### src/rtl/gfq_systemizer_if.sv
// Host-side bus of the GF(Q) systemizer: run control, status and the
// word-wide matrix load/readback port. Widths follow the matrix geometry.
interface gfq_systemizer_if #(
  parameter int L     = 8,
  parameter int K     = 16,
  parameter int Q     = 3,
  parameter int BLOCK = 4
);
  localparam int EW  = $clog2(Q);
  localparam int WPR = K / BLOCK;
  localparam int AW  = $clog2(L * WPR);
  localparam int DW  = BLOCK * EW;

  logic          start;
  logic          busy;
  logic          done;
  logic          success;
  logic          fail;
  logic          wr_en;
  logic [AW-1:0] wr_addr;
  logic [DW-1:0] wr_data;
  logic          rd_en;
  logic [AW-1:0] rd_addr;
  logic [DW-1:0] rd_data;
  logic          acc_err;

  modport master (
    output start, wr_en, wr_addr, wr_data, rd_en, rd_addr,
    input  busy, done, success, fail, rd_data, acc_err
  );

  modport slave (
    input  start, wr_en, wr_addr, wr_data, rd_en, rd_addr,
    output busy, done, success, fail, rd_data, acc_err
  );
endinterface

### src/rtl/gfq_systemizer.sv
// gfq_systemizer: brings an L x K matrix over GF(Q) to [I | A] by
// element-serial Gauss-Jordan elimination (pivot search, row swap,
// inverse by trial, normalise, eliminate). Matrix lives in flops and is
// loaded/read back through a BLOCK-element word port while idle.
module gfq_systemizer #(
  parameter int L     = 8,
  parameter int K     = 16,
  parameter int Q     = 3,
  parameter int BLOCK = 4
) (
  input logic             clk,
  input logic             rst_n,
  gfq_systemizer_if.slave bus
);
  localparam int EW  = $clog2(Q);
  localparam int WPR = K / BLOCK;
  localparam int NW  = L * WPR;
  localparam int DW  = BLOCK * EW;
  localparam int RW  = (L > 1) ? $clog2(L) : 1;
  localparam int CW  = (K > 1) ? $clog2(K) : 1;
  localparam int PW  = 2 * EW;
  localparam logic [PW-1:0] QP       = PW'(Q);
  localparam logic [RW-1:0] LAST_ROW = RW'(L - 1);
  localparam logic [CW-1:0] LAST_K   = CW'(K - 1);

  typedef enum logic [2:0] {
    S_IDLE, S_SEARCH, S_SWAP, S_INV, S_NORM, S_ELIM, S_FINISH
  } state_t;

  function automatic logic [EW-1:0] mod_q(input logic [PW-1:0] v);
    return EW'(v % QP);
  endfunction

  // Operands are < Q, so the double-width product cannot overflow.
  function automatic logic [EW-1:0] mul_q(input logic [EW-1:0] a, input logic [EW-1:0] b);
    return mod_q(PW'(a) * PW'(b));
  endfunction

  logic [EW-1:0] mem [L][K];
  state_t        state, state_nxt;
  logic [RW-1:0] col, row, piv, elim0;
  logic [CW-1:0] k, col_k;
  logic [EW-1:0] x, f_q, elim_f, norm_val, elim_val;
  logic          busy_w, start_go, set_ok, set_fail;
  logic          srch_nz, inv_hit, row_end, last_row;
  logic          success_q, fail_q, acc_err_q;
  logic          wr_ok, rd_ok;
  logic [RW-1:0] wr_row, rd_row;
  logic [CW-1:0] wr_col0, rd_col0;
  logic [DW-1:0] rd_data_q, rd_word;
  int            nr;

  assign busy_w   = (state != S_IDLE) && (state != S_FINISH);
  assign start_go = (state == S_IDLE) && bus.start;

  // Host word address -> row and first column; out-of-range words are inert.
  assign wr_ok   = int'(bus.wr_addr) < NW;
  assign wr_row  = RW'(int'(bus.wr_addr) / WPR);
  assign wr_col0 = CW'((int'(bus.wr_addr) % WPR) * BLOCK);
  assign rd_ok   = int'(bus.rd_addr) < NW;
  assign rd_row  = RW'(int'(bus.rd_addr) / WPR);
  assign rd_col0 = CW'((int'(bus.rd_addr) % WPR) * BLOCK);

  // Element-serial datapath terms for the current (row, col, k).
  assign col_k    = CW'(col);
  assign elim0    = (col == '0) ? RW'(1) : '0;
  assign srch_nz  = mem[row][col_k] != '0;
  assign inv_hit  = mul_q(mem[col][col_k], x) == EW'(1);
  assign elim_f   = (k == '0) ? mem[row][col_k] : f_q;
  assign norm_val = mul_q(mem[col][k], x);
  assign elim_val = mod_q(PW'(mem[row][k]) + QP - PW'(mul_q(elim_f, mem[col][k])));
  assign row_end  = (elim_f == '0) || (k == LAST_K);

  // Next row to eliminate, stepping over the pivot row.
  // NOTE: combinational blocks use blocking '=' so later lines see earlier
  // results; clocked blocks use '<=' so every flop samples pre-edge values.
  always_comb begin
    nr = int'(row) + 1;
    if (nr == int'(col)) nr = nr + 1;
    last_row = nr >= L;
  end

  // Gather one host word for readback.
  always_comb begin
    rd_word = '0;
    if (rd_ok)
      for (int j = 0; j < BLOCK; j++)
        rd_word[j*EW +: EW] = mem[rd_row][rd_col0 + CW'(j)];
  end

  // FSM state register.
  always_ff @(posedge clk or negedge rst_n) begin
    if (!rst_n) state <= S_IDLE;
    else        state <= state_nxt;
  end

  // FSM next-state and status-set strobes.
  // NOTE: every output gets a default first, so no path leaves it unassigned
  // and no latch is inferred.
  always_comb begin
    state_nxt = state;
    set_ok    = 1'b0;
    set_fail  = 1'b0;
    case (state)
      S_IDLE:   if (bus.start) state_nxt = S_SEARCH;
      S_SEARCH: begin
        if (srch_nz) state_nxt = (row == col) ? S_INV : S_SWAP;
        else if (row == LAST_ROW) begin
          state_nxt = S_FINISH;
          set_fail  = 1'b1;
        end
      end
      S_SWAP:   if (k == LAST_K) state_nxt = S_INV;
      S_INV:    if (inv_hit) state_nxt = (x == EW'(1)) ? S_ELIM : S_NORM;
      S_NORM:   if (k == LAST_K) state_nxt = S_ELIM;
      S_ELIM: begin
        if (row_end && last_row) begin
          if (col == LAST_ROW) begin
            state_nxt = S_FINISH;
            set_ok    = 1'b1;
          end else begin
            state_nxt = S_SEARCH;
          end
        end
      end
      S_FINISH: state_nxt = S_IDLE;
      default:  state_nxt = S_IDLE;
    endcase
  end

  // Matrix, loop counters, host port and sticky status.
  always_ff @(posedge clk or negedge rst_n) begin
    if (!rst_n) begin
      // NOTE: the matrix is a flop array, not a RAM macro, so it is cleared
      // by reset; readback of zeros after reset depends on it.
      for (int r = 0; r < L; r++)
        for (int c = 0; c < K; c++)
          mem[r][c] <= '0;
      col <= '0; row <= '0; piv <= '0; k <= '0;
      x <= '0; f_q <= '0;
      rd_data_q <= '0; acc_err_q <= 1'b0;
      success_q <= 1'b0; fail_q <= 1'b0;
    end else begin
      acc_err_q <= busy_w && (bus.wr_en || bus.rd_en);
      if (!busy_w) begin
        if (bus.wr_en && wr_ok)
          for (int j = 0; j < BLOCK; j++)
            mem[wr_row][wr_col0 + CW'(j)] <= mod_q(PW'(bus.wr_data[j*EW +: EW]));
        if (bus.rd_en) rd_data_q <= rd_word;
      end
      if (start_go) begin
        success_q <= 1'b0;
        fail_q    <= 1'b0;
        col <= '0; row <= '0; k <= '0;
      end
      if (set_ok)   success_q <= 1'b1;
      if (set_fail) fail_q    <= 1'b1;
      case (state)
        S_SEARCH: begin
          if (srch_nz) begin
            piv <= row;
            k   <= '0;
            x   <= EW'(1);
          end else begin
            row <= row + RW'(1);
          end
        end
        S_SWAP: begin
          mem[piv][k] <= mem[col][k];
          mem[col][k] <= mem[piv][k];
          k <= (k == LAST_K) ? '0 : k + CW'(1);
        end
        S_INV: begin
          if (inv_hit) begin
            k   <= '0;
            row <= elim0;
          end else begin
            x <= x + EW'(1);
          end
        end
        S_NORM: begin
          mem[col][k] <= norm_val;
          k <= (k == LAST_K) ? '0 : k + CW'(1);
        end
        S_ELIM: begin
          if (k == '0) f_q <= mem[row][col_k];
          if (elim_f != '0) mem[row][k] <= elim_val;
          if (row_end) begin
            k <= '0;
            if (last_row) begin
              col <= col + RW'(1);
              row <= col + RW'(1);
            end else begin
              row <= RW'(nr);
            end
          end else begin
            k <= k + CW'(1);
          end
        end
        default: ;
      endcase
    end
  end

  assign bus.busy    = busy_w;
  assign bus.done    = (state == S_FINISH);
  assign bus.success = success_q;
  assign bus.fail    = fail_q;
  assign bus.rd_data = rd_data_q;
  assign bus.acc_err = acc_err_q;
endmodule

### src/flat_wrapper.sv
// flat-port wrapper written by rule: the top's interface ports become plain ports
module gfq_systemizer_flat 
#(
  parameter int L     = 8,
  parameter int K     = 16,
  parameter int Q     = 3,
  parameter int BLOCK = 4
)
  (clk, rst_n, bus_start, bus_wr_en, bus_wr_addr, bus_wr_data, bus_rd_en, bus_rd_addr, bus_busy, bus_done, bus_success, bus_fail, bus_rd_data, bus_acc_err);
  gfq_systemizer_if #(.L(L), .K(K), .Q(Q), .BLOCK(BLOCK)) bus_i ();
  input logic clk;
  input logic rst_n;
  input wire logic [$bits(bus_i.start)-1:0] bus_start;
  input wire logic [$bits(bus_i.wr_en)-1:0] bus_wr_en;
  input wire logic [$bits(bus_i.wr_addr)-1:0] bus_wr_addr;
  input wire logic [$bits(bus_i.wr_data)-1:0] bus_wr_data;
  input wire logic [$bits(bus_i.rd_en)-1:0] bus_rd_en;
  input wire logic [$bits(bus_i.rd_addr)-1:0] bus_rd_addr;
  output wire logic [$bits(bus_i.busy)-1:0] bus_busy;
  output wire logic [$bits(bus_i.done)-1:0] bus_done;
  output wire logic [$bits(bus_i.success)-1:0] bus_success;
  output wire logic [$bits(bus_i.fail)-1:0] bus_fail;
  output wire logic [$bits(bus_i.rd_data)-1:0] bus_rd_data;
  output wire logic [$bits(bus_i.acc_err)-1:0] bus_acc_err;
  assign bus_i.start = bus_start;
  assign bus_i.wr_en = bus_wr_en;
  assign bus_i.wr_addr = bus_wr_addr;
  assign bus_i.wr_data = bus_wr_data;
  assign bus_i.rd_en = bus_rd_en;
  assign bus_i.rd_addr = bus_rd_addr;
  assign bus_busy = bus_i.busy;
  assign bus_done = bus_i.done;
  assign bus_success = bus_i.success;
  assign bus_fail = bus_i.fail;
  assign bus_rd_data = bus_i.rd_data;
  assign bus_acc_err = bus_i.acc_err;
  gfq_systemizer #(.L(L), .K(K), .Q(Q), .BLOCK(BLOCK)) u_core (.clk(clk), .rst_n(rst_n), .bus(bus_i));
endmodule
### config.mk
export PLATFORM = ihp-sg13g2
export DESIGN_NAME = gfq_systemizer_flat
export DESIGN_NICKNAME = d
export VERILOG_FILES = /design/src/rtl/gfq_systemizer_if.sv /design/src/rtl/gfq_systemizer.sv /design/src/flat_wrapper.sv
export SDC_FILE = /design/constraint.sdc
export NUM_CORES = 2
export LEC_CHECK = 0
export ABC_CLOCK_PERIOD_IN_PS = 2100
export BUFFER_PORTS_ARGS = -buffer_cell sg13g2_buf_4
export CORE_AREA = 20 20 435 397
export DETAILED_ROUTE_END_ITERATION = 8
export DIE_AREA = 0 0 455 417
export GPL_ROUTABILITY_DRIVEN = 0
export PLACE_DENSITY_LB_ADDON = 0.1
export SYNTH_ARGS = -nofsm -noshare
export SYNTH_HDL_FRONTEND = slang
export SYNTH_SLANG_ARGS = --single-unit
### constraint.sdc
create_clock -name clk -period 2.1 [get_ports clk]
set_input_delay 0.315 -clock clk [delete_from_list [all_inputs] [get_ports clk]]
set_output_delay 0.315 -clock clk [all_outputs]
set_load 0.01 [all_outputs]
### ihp-sg13g2_excerpts/config.mk
# Some lines of ihp-sg13g2/config.mk
# The design's config.mk overrides what is set with ?=.
export DONT_USE_CELLS += \
sg13g2_lgcp_1 \
sg13g2_sighold \
sg13g2_slgcp_1 \
sg13g2_dfrbp_2
export MIN_ROUTING_LAYER    ?= Metal2
export MAX_ROUTING_LAYER    ?= Metal5
### ihp-sg13g2_excerpts/tech.lef
# Some lines of ihp-sg13g2/lef/sg13g2_tech.lef
LAYER Metal2
  TYPE ROUTING ;
  DIRECTION VERTICAL ;
  PITCH 0.48 ;
  WIDTH 0.20 ;
END Metal2
LAYER Metal3
  TYPE ROUTING ;
  DIRECTION HORIZONTAL ;
  PITCH 0.42 ;
  WIDTH 0.20 ;
END Metal3
LAYER Metal4
  TYPE ROUTING ;
  DIRECTION VERTICAL ;
  PITCH 0.48 ;
  WIDTH 0.20 ;
END Metal4
LAYER Metal5
  TYPE ROUTING ;
  DIRECTION HORIZONTAL ;
  PITCH 0.42 ;
  WIDTH 0.20 ;
END Metal5
# Some lines of ihp-sg13g2/lef/sg13g2_stdcell.lef
SITE CoreSite
  CLASS CORE ;
  SIZE 0.48 BY 3.78 ;
END CoreSite
### ihp-sg13g2_excerpts/setRC.tcl
# Some lines of ihp-sg13g2/setRC.tcl
# Resistance in kohm and capacitance in pF, per um of wire. Final timing uses extracted values instead.
set_layer_rc -layer Metal2 -resistance 2.53519E-03 -capacitance 1.69121E-04
set_layer_rc -layer Metal3 -resistance 1.54329E-03 -capacitance 1.82832E-04
set_layer_rc -layer Metal4 -resistance 6.31424E-04 -capacitance 1.66454E-04
set_layer_rc -layer Metal5 -resistance 6.84051E-04 -capacitance 8.57431E-05
set_wire_rc -signal -resistance 2.07259E-03 -capacitance 1.73072E-04
set_wire_rc -clock -resistance 2.48603E-03 -capacitance 1.44812E-04
### ihp-sg13g2_excerpts/cells.lib
/* An excerpt, not the whole library; the values are those that the flow read. Cells: for some kinds
   of gate, the type with the most total area after synthesis. Some cells of the worst setup path
   after synthesis are included. Some of that path's arcs have their delay table, with only the
   index points near the path's slews and loads. Of an arc's conditions, only those that set its
   delay on the path are kept. Everything else is left out. */
/* ihp-sg13g2/lib/sg13g2_stdcell_typ_1p20V_25C.lib */
library (sg13g2_stdcell_typ_1p20V_25C) {
  delay_model : table_lookup;
  capacitive_load_unit (1,pf);
  leakage_power_unit : "1pW";
  time_unit : "1ns";
  voltage_unit : "1V";
  nom_temperature : 25;
  nom_voltage : 1.2;
  operating_conditions (sg13g2_stdcell_typ_1p20V_25C) {
    process : 1;
    temperature : 25;
    voltage : 1.2;
  }
  lu_table_template (TIMING_DELAY_7x7ds1) {
    variable_1 : input_net_transition;
    variable_2 : total_output_net_capacitance;
  }
  cell (sg13g2_a21o_1) {
    area : 12.7008;
    pin (X) {
      direction : "output";
      function : "((A1*A2)+B1)";
      timing () {
        related_pin : "B1";
        timing_sense : positive_unate;
        timing_type : combinational;
        when : "(A1 * !A2)";
        cell_rise (TIMING_DELAY_7x7ds1) {
          index_1 ("0.0966, 0.174, 0.3294");
          index_2 ("0.001, 0.0234");
          values ( \
            "0.0869486, 0.154797", \
            "0.1082, 0.178382", \
            "0.137853, 0.21279" \
          );
        }
      }
    }
    pin (A1) {
      direction : "input";
      capacitance : 0.00271758;
    }
    pin (A2) {
      direction : "input";
      capacitance : 0.00280734;
    }
    pin (B1) {
      direction : "input";
      capacitance : 0.00263163;
    }
  }
  cell (sg13g2_a221oi_1) {
    area : 14.5152;
    cell_leakage_power : 157.856;
    pin (Y) {
      direction : "output";
      function : "!((A1*A2)+(B1*B2)+C1)";
    }
    pin (A1) {
      direction : "input";
      capacitance : 0.00296655;
    }
    pin (A2) {
      direction : "input";
      capacitance : 0.00300247;
    }
    pin (B1) {
      direction : "input";
      capacitance : 0.00292453;
    }
    pin (B2) {
      direction : "input";
      capacitance : 0.00302059;
    }
    pin (C1) {
      direction : "input";
      capacitance : 0.0028559;
    }
  }
  cell (sg13g2_and2_1) {
    area : 9.072;
    pin (X) {
      direction : "output";
      function : "(A*B)";
      timing () {
        related_pin : "B";
        timing_sense : positive_unate;
        timing_type : combinational;
        cell_rise (TIMING_DELAY_7x7ds1) {
          index_1 ("0.0186, 0.0966, 0.174");
          index_2 ("0.001, 0.0234, 0.039");
          values ( \
            "0.0708644, 0.139707, 0.183297", \
            "0.101782, 0.171414, 0.21506", \
            "0.12286, 0.19369, 0.237393" \
          );
        }
      }
    }
    pin (A) {
      direction : "input";
      capacitance : 0.00254256;
    }
    pin (B) {
      direction : "input";
      capacitance : 0.00253612;
    }
  }
  cell (sg13g2_buf_8) {
    area : 23.5872;
    pin (X) {
      direction : "output";
      function : "A";
      timing () {
        related_pin : "A";
        timing_sense : positive_unate;
        timing_type : combinational;
        cell_rise (TIMING_DELAY_7x7ds1) {
          index_1 ("0.0186, 0.0966, 0.174");
          index_2 ("0.001, 0.1872, 0.312");
          values ( \
            "0.0558704, 0.128711, 0.172578", \
            "0.0936785, 0.167695, 0.211413", \
            "0.118276, 0.194256, 0.23788" \
          );
        }
      }
    }
    pin (A) {
      direction : "input";
      capacitance : 0.00856578;
    }
  }
  cell (sg13g2_dfrbpq_1) {
    area : 48.9888;
    cell_leakage_power : 510.516;
    pin (Q) {
      direction : "output";
      function : "IQ";
    }
    pin (CLK) {
      direction : "input";
      capacitance : 0.00276968;
    }
    pin (D) {
      direction : "input";
      capacitance : 0.00141962;
    }
    pin (RESET_B) {
      direction : "input";
      capacitance : 0.00508666;
    }
    ff (IQ,IQN) {
      clear : "RESET_B'";
      clocked_on : "CLK";
      next_state : "D";
    }
  }
  cell (sg13g2_mux2_1) {
    area : 18.144;
    cell_leakage_power : 246.339;
    pin (X) {
      direction : "output";
      function : "(!S*A0)+(S*A1)";
    }
    pin (A0) {
      direction : "input";
      capacitance : 0.00278055;
    }
    pin (A1) {
      direction : "input";
      capacitance : 0.00288461;
    }
    pin (S) {
      direction : "input";
      capacitance : 0.00505031;
    }
  }
  cell (sg13g2_mux4_1) {
    area : 38.1024;
    pin (X) {
      direction : "output";
      function : "(A0*(!S0*!S1))+(A1*(S0*!S1))+(A2*(!S0*S1))+(A3*(S0*S1))";
      timing () {
        related_pin : "S0";
        timing_sense : negative_unate;
        timing_type : combinational;
        when : "(A2 * !A3 * S1)";
        cell_fall (TIMING_DELAY_7x7ds1) {
          index_1 ("0.0186, 0.0966, 0.174");
          index_2 ("0.001, 0.0234");
          values ( \
            "0.194835, 0.275779", \
            "0.234428, 0.315231", \
            "0.259685, 0.3404" \
          );
        }
      }
    }
    pin (A0) {
      direction : "input";
      capacitance : 0.0027824;
    }
    pin (A1) {
      direction : "input";
      capacitance : 0.00275974;
    }
    pin (A2) {
      direction : "input";
      capacitance : 0.00278105;
    }
    pin (A3) {
      direction : "input";
      capacitance : 0.00284281;
    }
    pin (S0) {
      direction : "input";
      capacitance : 0.00824878;
    }
    pin (S1) {
      direction : "input";
      capacitance : 0.00501805;
    }
  }
  cell (sg13g2_nand2_2) {
    area : 10.8864;
    pin (Y) {
      direction : "output";
      function : "!(A*B)";
      timing () {
        related_pin : "A";
        timing_sense : negative_unate;
        timing_type : combinational;
        cell_fall (TIMING_DELAY_7x7ds1) {
          index_1 ("0.0186, 0.0966");
          index_2 ("0.001, 0.0468");
          values ( \
            "0.027759, 0.128487", \
            "0.0486642, 0.169885" \
          );
        }
      }
    }
    pin (A) {
      direction : "input";
      capacitance : 0.00559162;
    }
    pin (B) {
      direction : "input";
      capacitance : 0.00571313;
    }
  }
  cell (sg13g2_nor2_1) {
    area : 7.2576;
    pin (Y) {
      direction : "output";
      function : "!(A+B)";
      timing () {
        related_pin : "B";
        timing_sense : negative_unate;
        timing_type : combinational;
        cell_fall (TIMING_DELAY_7x7ds1) {
          index_1 ("0.0186, 0.0966");
          index_2 ("0.001, 0.0234, 0.039");
          values ( \
            "0.0219387, 0.0737406, 0.108211", \
            "0.0431965, 0.119781, 0.157191" \
          );
        }
      }
    }
    pin (A) {
      direction : "input";
      capacitance : 0.00304068;
    }
    pin (B) {
      direction : "input";
      capacitance : 0.00291906;
    }
  }
  cell (sg13g2_o21ai_1) {
    area : 9.072;
    cell_leakage_power : 126.64;
    pin (Y) {
      direction : "output";
      function : "!((A1+A2)*B1)";
    }
    pin (A1) {
      direction : "input";
      capacitance : 0.00337155;
    }
    pin (A2) {
      direction : "input";
      capacitance : 0.0033406;
    }
    pin (B1) {
      direction : "input";
      capacitance : 0.00320963;
    }
  }
}
### Cells and area after synthesis, for the excerpt's cell types

Instances and area:

| library cell | number | area of all instances (um^2) |
|---|---|---|
| dfrbpq_1 | 287 | 14059.8 |
| o21ai_1 | 831 | 7538.8 |
| a221oi_1 | 421 | 6110.9 |
| mux2_1 | 334 | 6060.1 |
| mux4_1 | 147 | 5601.1 |
| nor2_1 | 650 | 4717.4 |
| buf_8 | 104 | 2453.1 |
| a21o_1 | 90 | 1143.1 |
| and2_1 | 76 | 689.5 |
| nand2_2 | 3 | 32.7 |
| types not in the excerpt (30) | 3151 | 28597.0 |
| all cells | 6094 | 77003.4 |

### Worst setup path after synthesis, arc by arc

No wires, ideal clock.

| launch | value |
|---|---|
| kind | register to register |
| launch clock arrival | 0.0000 ns |

Arc by arc:

| library cell | pins | edges | input transition (ns) | fanout | load capacitance (pF) | cell delay (ns) | output arrival (ns) |
|---|---|---|---|---|---|---|---|
| dfrbpq_1 | CLK -> Q | rise -> rise | 0.0000 | 1 | 0.0087 | 0.1698 | 0.1698 |
| buf_8 | A -> X | rise -> rise | 0.0467 | 3 | 0.0229 | 0.0781 | 0.2479 |
| buf_16 | A -> X | rise -> rise | 0.0262 | 10 | 0.0566 | 0.0707 | 0.3186 |
| buf_16 | A -> X | rise -> rise | 0.0283 | 10 | 0.0574 | 0.0718 | 0.3904 |
| buf_8 | A -> X | rise -> rise | 0.0286 | 10 | 0.0689 | 0.0873 | 0.4777 |
| mux4_1 | S0 -> X | rise -> fall | 0.0476 | 1 | 0.0030 | 0.2166 | 0.6943 |
| a221oi_1 | A2 -> Y | fall -> rise | 0.0384 | 1 | 0.0027 | 0.1414 | 0.8358 |
| a21o_1 | B1 -> X | rise -> rise | 0.1043 | 1 | 0.0025 | 0.0937 | 0.9295 |
| and4_1 | B -> X | rise -> rise | 0.0278 | 1 | 0.0039 | 0.1417 | 1.0711 |
| buf_4 | A -> X | rise -> rise | 0.0429 | 7 | 0.0240 | 0.1028 | 1.1739 |
| and2_1 | B -> X | rise -> rise | 0.0419 | 1 | 0.0087 | 0.1039 | 1.2778 |
| buf_8 | A -> X | rise -> rise | 0.0495 | 9 | 0.0309 | 0.0826 | 1.3604 |
| nor2_1 | B -> Y | rise -> fall | 0.0302 | 2 | 0.0061 | 0.0376 | 1.3980 |
| a22oi_1 | B2 -> Y | fall -> rise | 0.0345 | 1 | 0.0027 | 0.0645 | 1.4625 |
| buf_2 | A -> X | rise -> rise | 0.0650 | 8 | 0.0263 | 0.1174 | 1.5800 |
| nand2_2 | A -> Y | rise -> fall | 0.0653 | 1 | 0.0084 | 0.0586 | 1.6385 |
| buf_8 | A -> X | fall -> fall | 0.0454 | 6 | 0.0232 | 0.0837 | 1.7222 |
| buf_8 | A -> X | fall -> fall | 0.0252 | 7 | 0.0590 | 0.0866 | 1.8088 |
| buf_8 | A -> X | fall -> fall | 0.0375 | 10 | 0.0564 | 0.0917 | 1.9005 |
| nor4_2 | C -> Y | fall -> rise | 0.0370 | 1 | 0.0035 | 0.1119 | 2.0124 |
| o21ai_1 | A1 -> Y | rise -> fall | 0.0983 | 1 | 0.0014 | 0.0756 | 2.0880 |

| end of the path | value |
|---|---|
| arrival time | 2.0880 ns |
| required time | 1.9753 ns |
| slack | -0.1126 ns |

==> impl_metrics.py <==
metrics = {
    "outcome": {
        "status": "finished with violations",
        "violations": "negative setup slack",
    },
    "worst_setup_path": {
        "path_common_cell": "buf_1",
        "crit_chain": "nor2b_1 > buf_2 > and2_1 > nand4_1 > and4_2 > nand2_2 > buf_1 > buf_1 > buf_1 > buf_1 > buf_1 > buf_1 > buf_1 > buf_1 > buf_1 > nor2_1 > o21ai_1 > and4_1 > a221oi_1 > o21ai_1",
        "timing.rr.start": "u_core.k[0]$_DFF_PN0_",
        "r2r_slack_ns": -0.88,
        "start_kind": "flip-flop",
        "crit_family": "simple AND/OR/NAND/NOR gates",
        "rr_endpoint": "u_core.mem[6]$_DFF_PN0_",
        "endpoint_kind": "flip-flop",
        "ff2ff_path_depth": 20,
        "crit_required_ns": 2.27,
        "critPathKind": "reg2reg",
        "crit_buf_inv": 10,
        "critPathSlowestCell": "nand4_1",
        "max_stage_delay_ns": 0.37,
        "startpoint": "u_core.k[0]$_DFF_PN0_",
        "cp_max_fo": 6,
        "arrival_ns": 3.15,
    },
    "logic_synthesis": {
        "syn_area_sq_um": 77000,
        "synth_ff_type": "dfrbpq_1",
        "ys_ff_latch": 287,
        "synth_cells": 6094,
        "synth-xor-area-share_pct": 0.0943,
        "synth_compound_area_share_pct": 26.9,
        "synth_comb_area_leader": "compound AO/OA/AOI/OAI gates",
        "yosysUniqueCellTypes": 40,
        "yosys.area_share.simple_pct": 24.6,
        "syn_nets": 6117,
        "synth.top_cell.area_share_pct": 18.3,
        "synth_most_common_cell": "o21ai_1",
        "yosys-top-cells-count": "831 x o21ai_1, 778 x buf_1, 650 x nor2_1",
        "synth_mux_area_share_pct": 15.1,
        "yosysSeqAreaShare_pct": 18.3,
        "yosysWarnings": 1,
        "synth_top_area_cell": "dfrbpq_1",
        "synth_area_per_cell_sq_um": 12.6,
        "synth_area_leaders": "dfrbpq_1 18%, o21ai_1 9.8%, a221oi_1 7.9%, mux2_1 7.9%, buf_1 7.3%",
    },
    "timing": {
        "max_freq_mhz": 335,
        "slew_headroom_pct": 73.2,
        "drv_fanout": 0,
        "finClkSkew_ns": 0.0244,
        "report.final.slew_viol_count": 0,
        "hold_violations": 0,
        "setup_violations": 276,
        "fin_ws_ns": -0.883,
        "tightest_slew_ns": 0.671,
        "fin_crit_ns": 2.98,
        "rsz0062_at_grt": "true",
        "period_share_pct": 142,
    },
    "job": {
        "cap_violations": 0,
    },
    "cells_and_area": {
        "stdcell_count": 7649,
        "syn2layout_area_growth_pct": 28.7,
        "num_antenna_cells": 0,
        "nNetsFinal": 7669,
        "utilization_pct": 63.9,
        "drive_gt1_share_pct": 17.6,
    },
    "power_and_ir_drop": {
        "powerDensity_nw_per_um2": 132,
        "leakagePower_nw": 4270,
        "ir_drop_uv": 10300,
    },
    "detailed_routing": {
        "dr.pass1.iters": 6,
        "vias": 61532,
        "drt_iter0_drc": 8779,
        "drc": 0,
        "wire_per_inst_um": 51.4,
        "wl_metal2_um": 124000,
        "vias_per_cell": 8.04,
        "wl_um": 393000,
        "route.metal3.wl_um": 170000,
        "wl_metal4_um": 66700,
        "detail-route-antenna-nets": 0,
    },
    "global_routing": {
        "grt_pass1_wl_um": 520000,
        "grt_start_max_net_pins": 9,
        "overflow": 0,
        "antenna_found_initial": 0,
        "grt.total_usage_pct": 25.8,
        "grt_pass1_vias": 54813,
    },
    "floorplanning": {
        "core_sq_um": 155000,
        "num_io_pins": 36,
        "die_area_sq_um": 190000,
        "dieHeight_um": 417,
        "initial_utilization_pct": 49.6,
        "num_tap_cells": 0,
        "dieWidth_um": 455,
        "rows": 99,
    },
    "min_path": {
        "hold-path-cell-count": 3,
        "hp-class": "in2reg",
        "whs_endpoint": "u_core.bus.acc_err$_DFF_PN0_",
        "hp-start": "bus_rd_en",
    },
    "clock_network": {
        "h-tree-depth": 3,
        "cts-root-buf": "buf_16",
        "clock_latency_ns": 0.32,
        "cts_tree": "built",
        "cts_buffer_depth": 3,
        "clock_sinks": 287,
        "clk_pin_slew_ns": 0.03,
        "cts_hold_repair.buffers": 0,
        "cts_made_buffers": 45,
    },
    "placement": {
        "dp_hpwl_um": 324000,
        "numPlacedInstances": 7442,
        "place_ws_ns": -1.16,
        "io_buffers": 35,
    },
}
tightest hold or removal path, cell delays in order:
cell and delay, ns:
buf_4 0.06, inv_1 0.03, a21oi_1 0.06
layout by cell type (no fill, tap or decap), types with 83 or more instances in the layout:
cell type	netlist	final
nor2_1	650	635
mux2_1	334	330
nor2b_1	172	166
buf_8	104	317
nand3_1	145	145
nand2b_1	161	161
buf_16	4	142
a22oi_1	138	138
a21o_1	90	83
dfrbpq_1	287	280
o21ai_1	831	831
buf_4	100	225
nand2_1	552	544
nor4_2	97	111
buf_2	147	385
mux4_1	147	147
a221oi_1	421	421
a21oi_1	481	444
buf_1	778	1618
cells by family after synthesis:
family | Yosys count
muxes | 481
and+or+nand+nor | 2136
DFF | 287
AOI/OAI and AO/OA | 1965
buffers and inverters | 1220
xor gates and xnor gates | 5
worst max path at each step:
stage | cells past startpoint | slack [ns] | endpoint
2_1_floorplan | 20 | -0.05 | u_core.mem[11]$_DFF_PN0_
3_3_place_gp | 15 | -0.99 | u_core.mem[244]$_DFF_PN0_
3_5_place_dp | 20 | -1.16 | u_core.mem[74]$_DFF_PN0_
4_1_cts | 16 | -0.62 | u_core.mem[192]$_DFF_PN0_
5_1_grt | 20 | -0.87 | u_core.mem[192]$_DFF_PN0_
6_report | 20 | -0.88 | u_core.mem[6]$_DFF_PN0_
what timing repair did:
item                       4_1_cts  5_1_grt
pin swaps                      296      168
setup endpoints to repair      276      276
gates cloned                     0        0
gates resized for setup        396       64
setup buffers                  125       56
cell type report:
cell class | count | area, sq um
clock inverters | 1 | 5.44
inverters | 87 | 506
multi-input cells | 4587 | 52100
clock buffers | 49 | 2220
fillers | 8310 | 56100
flip-flops and latches | 287 | 14100
repair buffers | 2638 | 30200
metrics by stage:
| stage | power, mW | hold slack (ns) | TNS [ns] | cell area [sq um] |
|---|---|---|---|---|
| after floorplan | 7.34 | 0.271 | -7.45 | 77700 |
| after global placement | 7.66 | 0.278 | -205.71 | 91700 |
| after detailed placement | 7.66 | 0.279 | -248.27 | 91700 |
| after CTS | 13.0 | 0.128 | -145.58 | 98300 |
| after global routing | 13.2 | 0.135 | -209.19 | 99100 |
| final | 13.1 | 0.205 | -193.89 | 99100 |
registers in the layout, indices dropped and copies added, names as in the netlist:
register,cells
u_core.row,3
u_core.bus.rd_data,8
u_core.k,4
u_core.mem,256
u_core.state,3
u_core.x,2
u_core.piv,3
u_core.f_q,2
u_core.bus.success,1
u_core.bus.acc_err,1
u_core.col,3
u_core.bus.fail,1
routing by layer:
metal | part of all wire [%] | global-route usage (%)
Metal2 | 32 | 47.8
Metal4 | 17 | 8.01
Metal3 | 43 | 42.3
Metal5 | 8.1 | 5.63
power by group:
part	internal (mW)	switching, mW	total [mW]
registers	6.98	0.00572	6.99
clock network	3.40	2.08	5.48
logic	0.256	0.387	0.644
total	10.6	2.47	13.1
(Power assumes the default switching activity.)
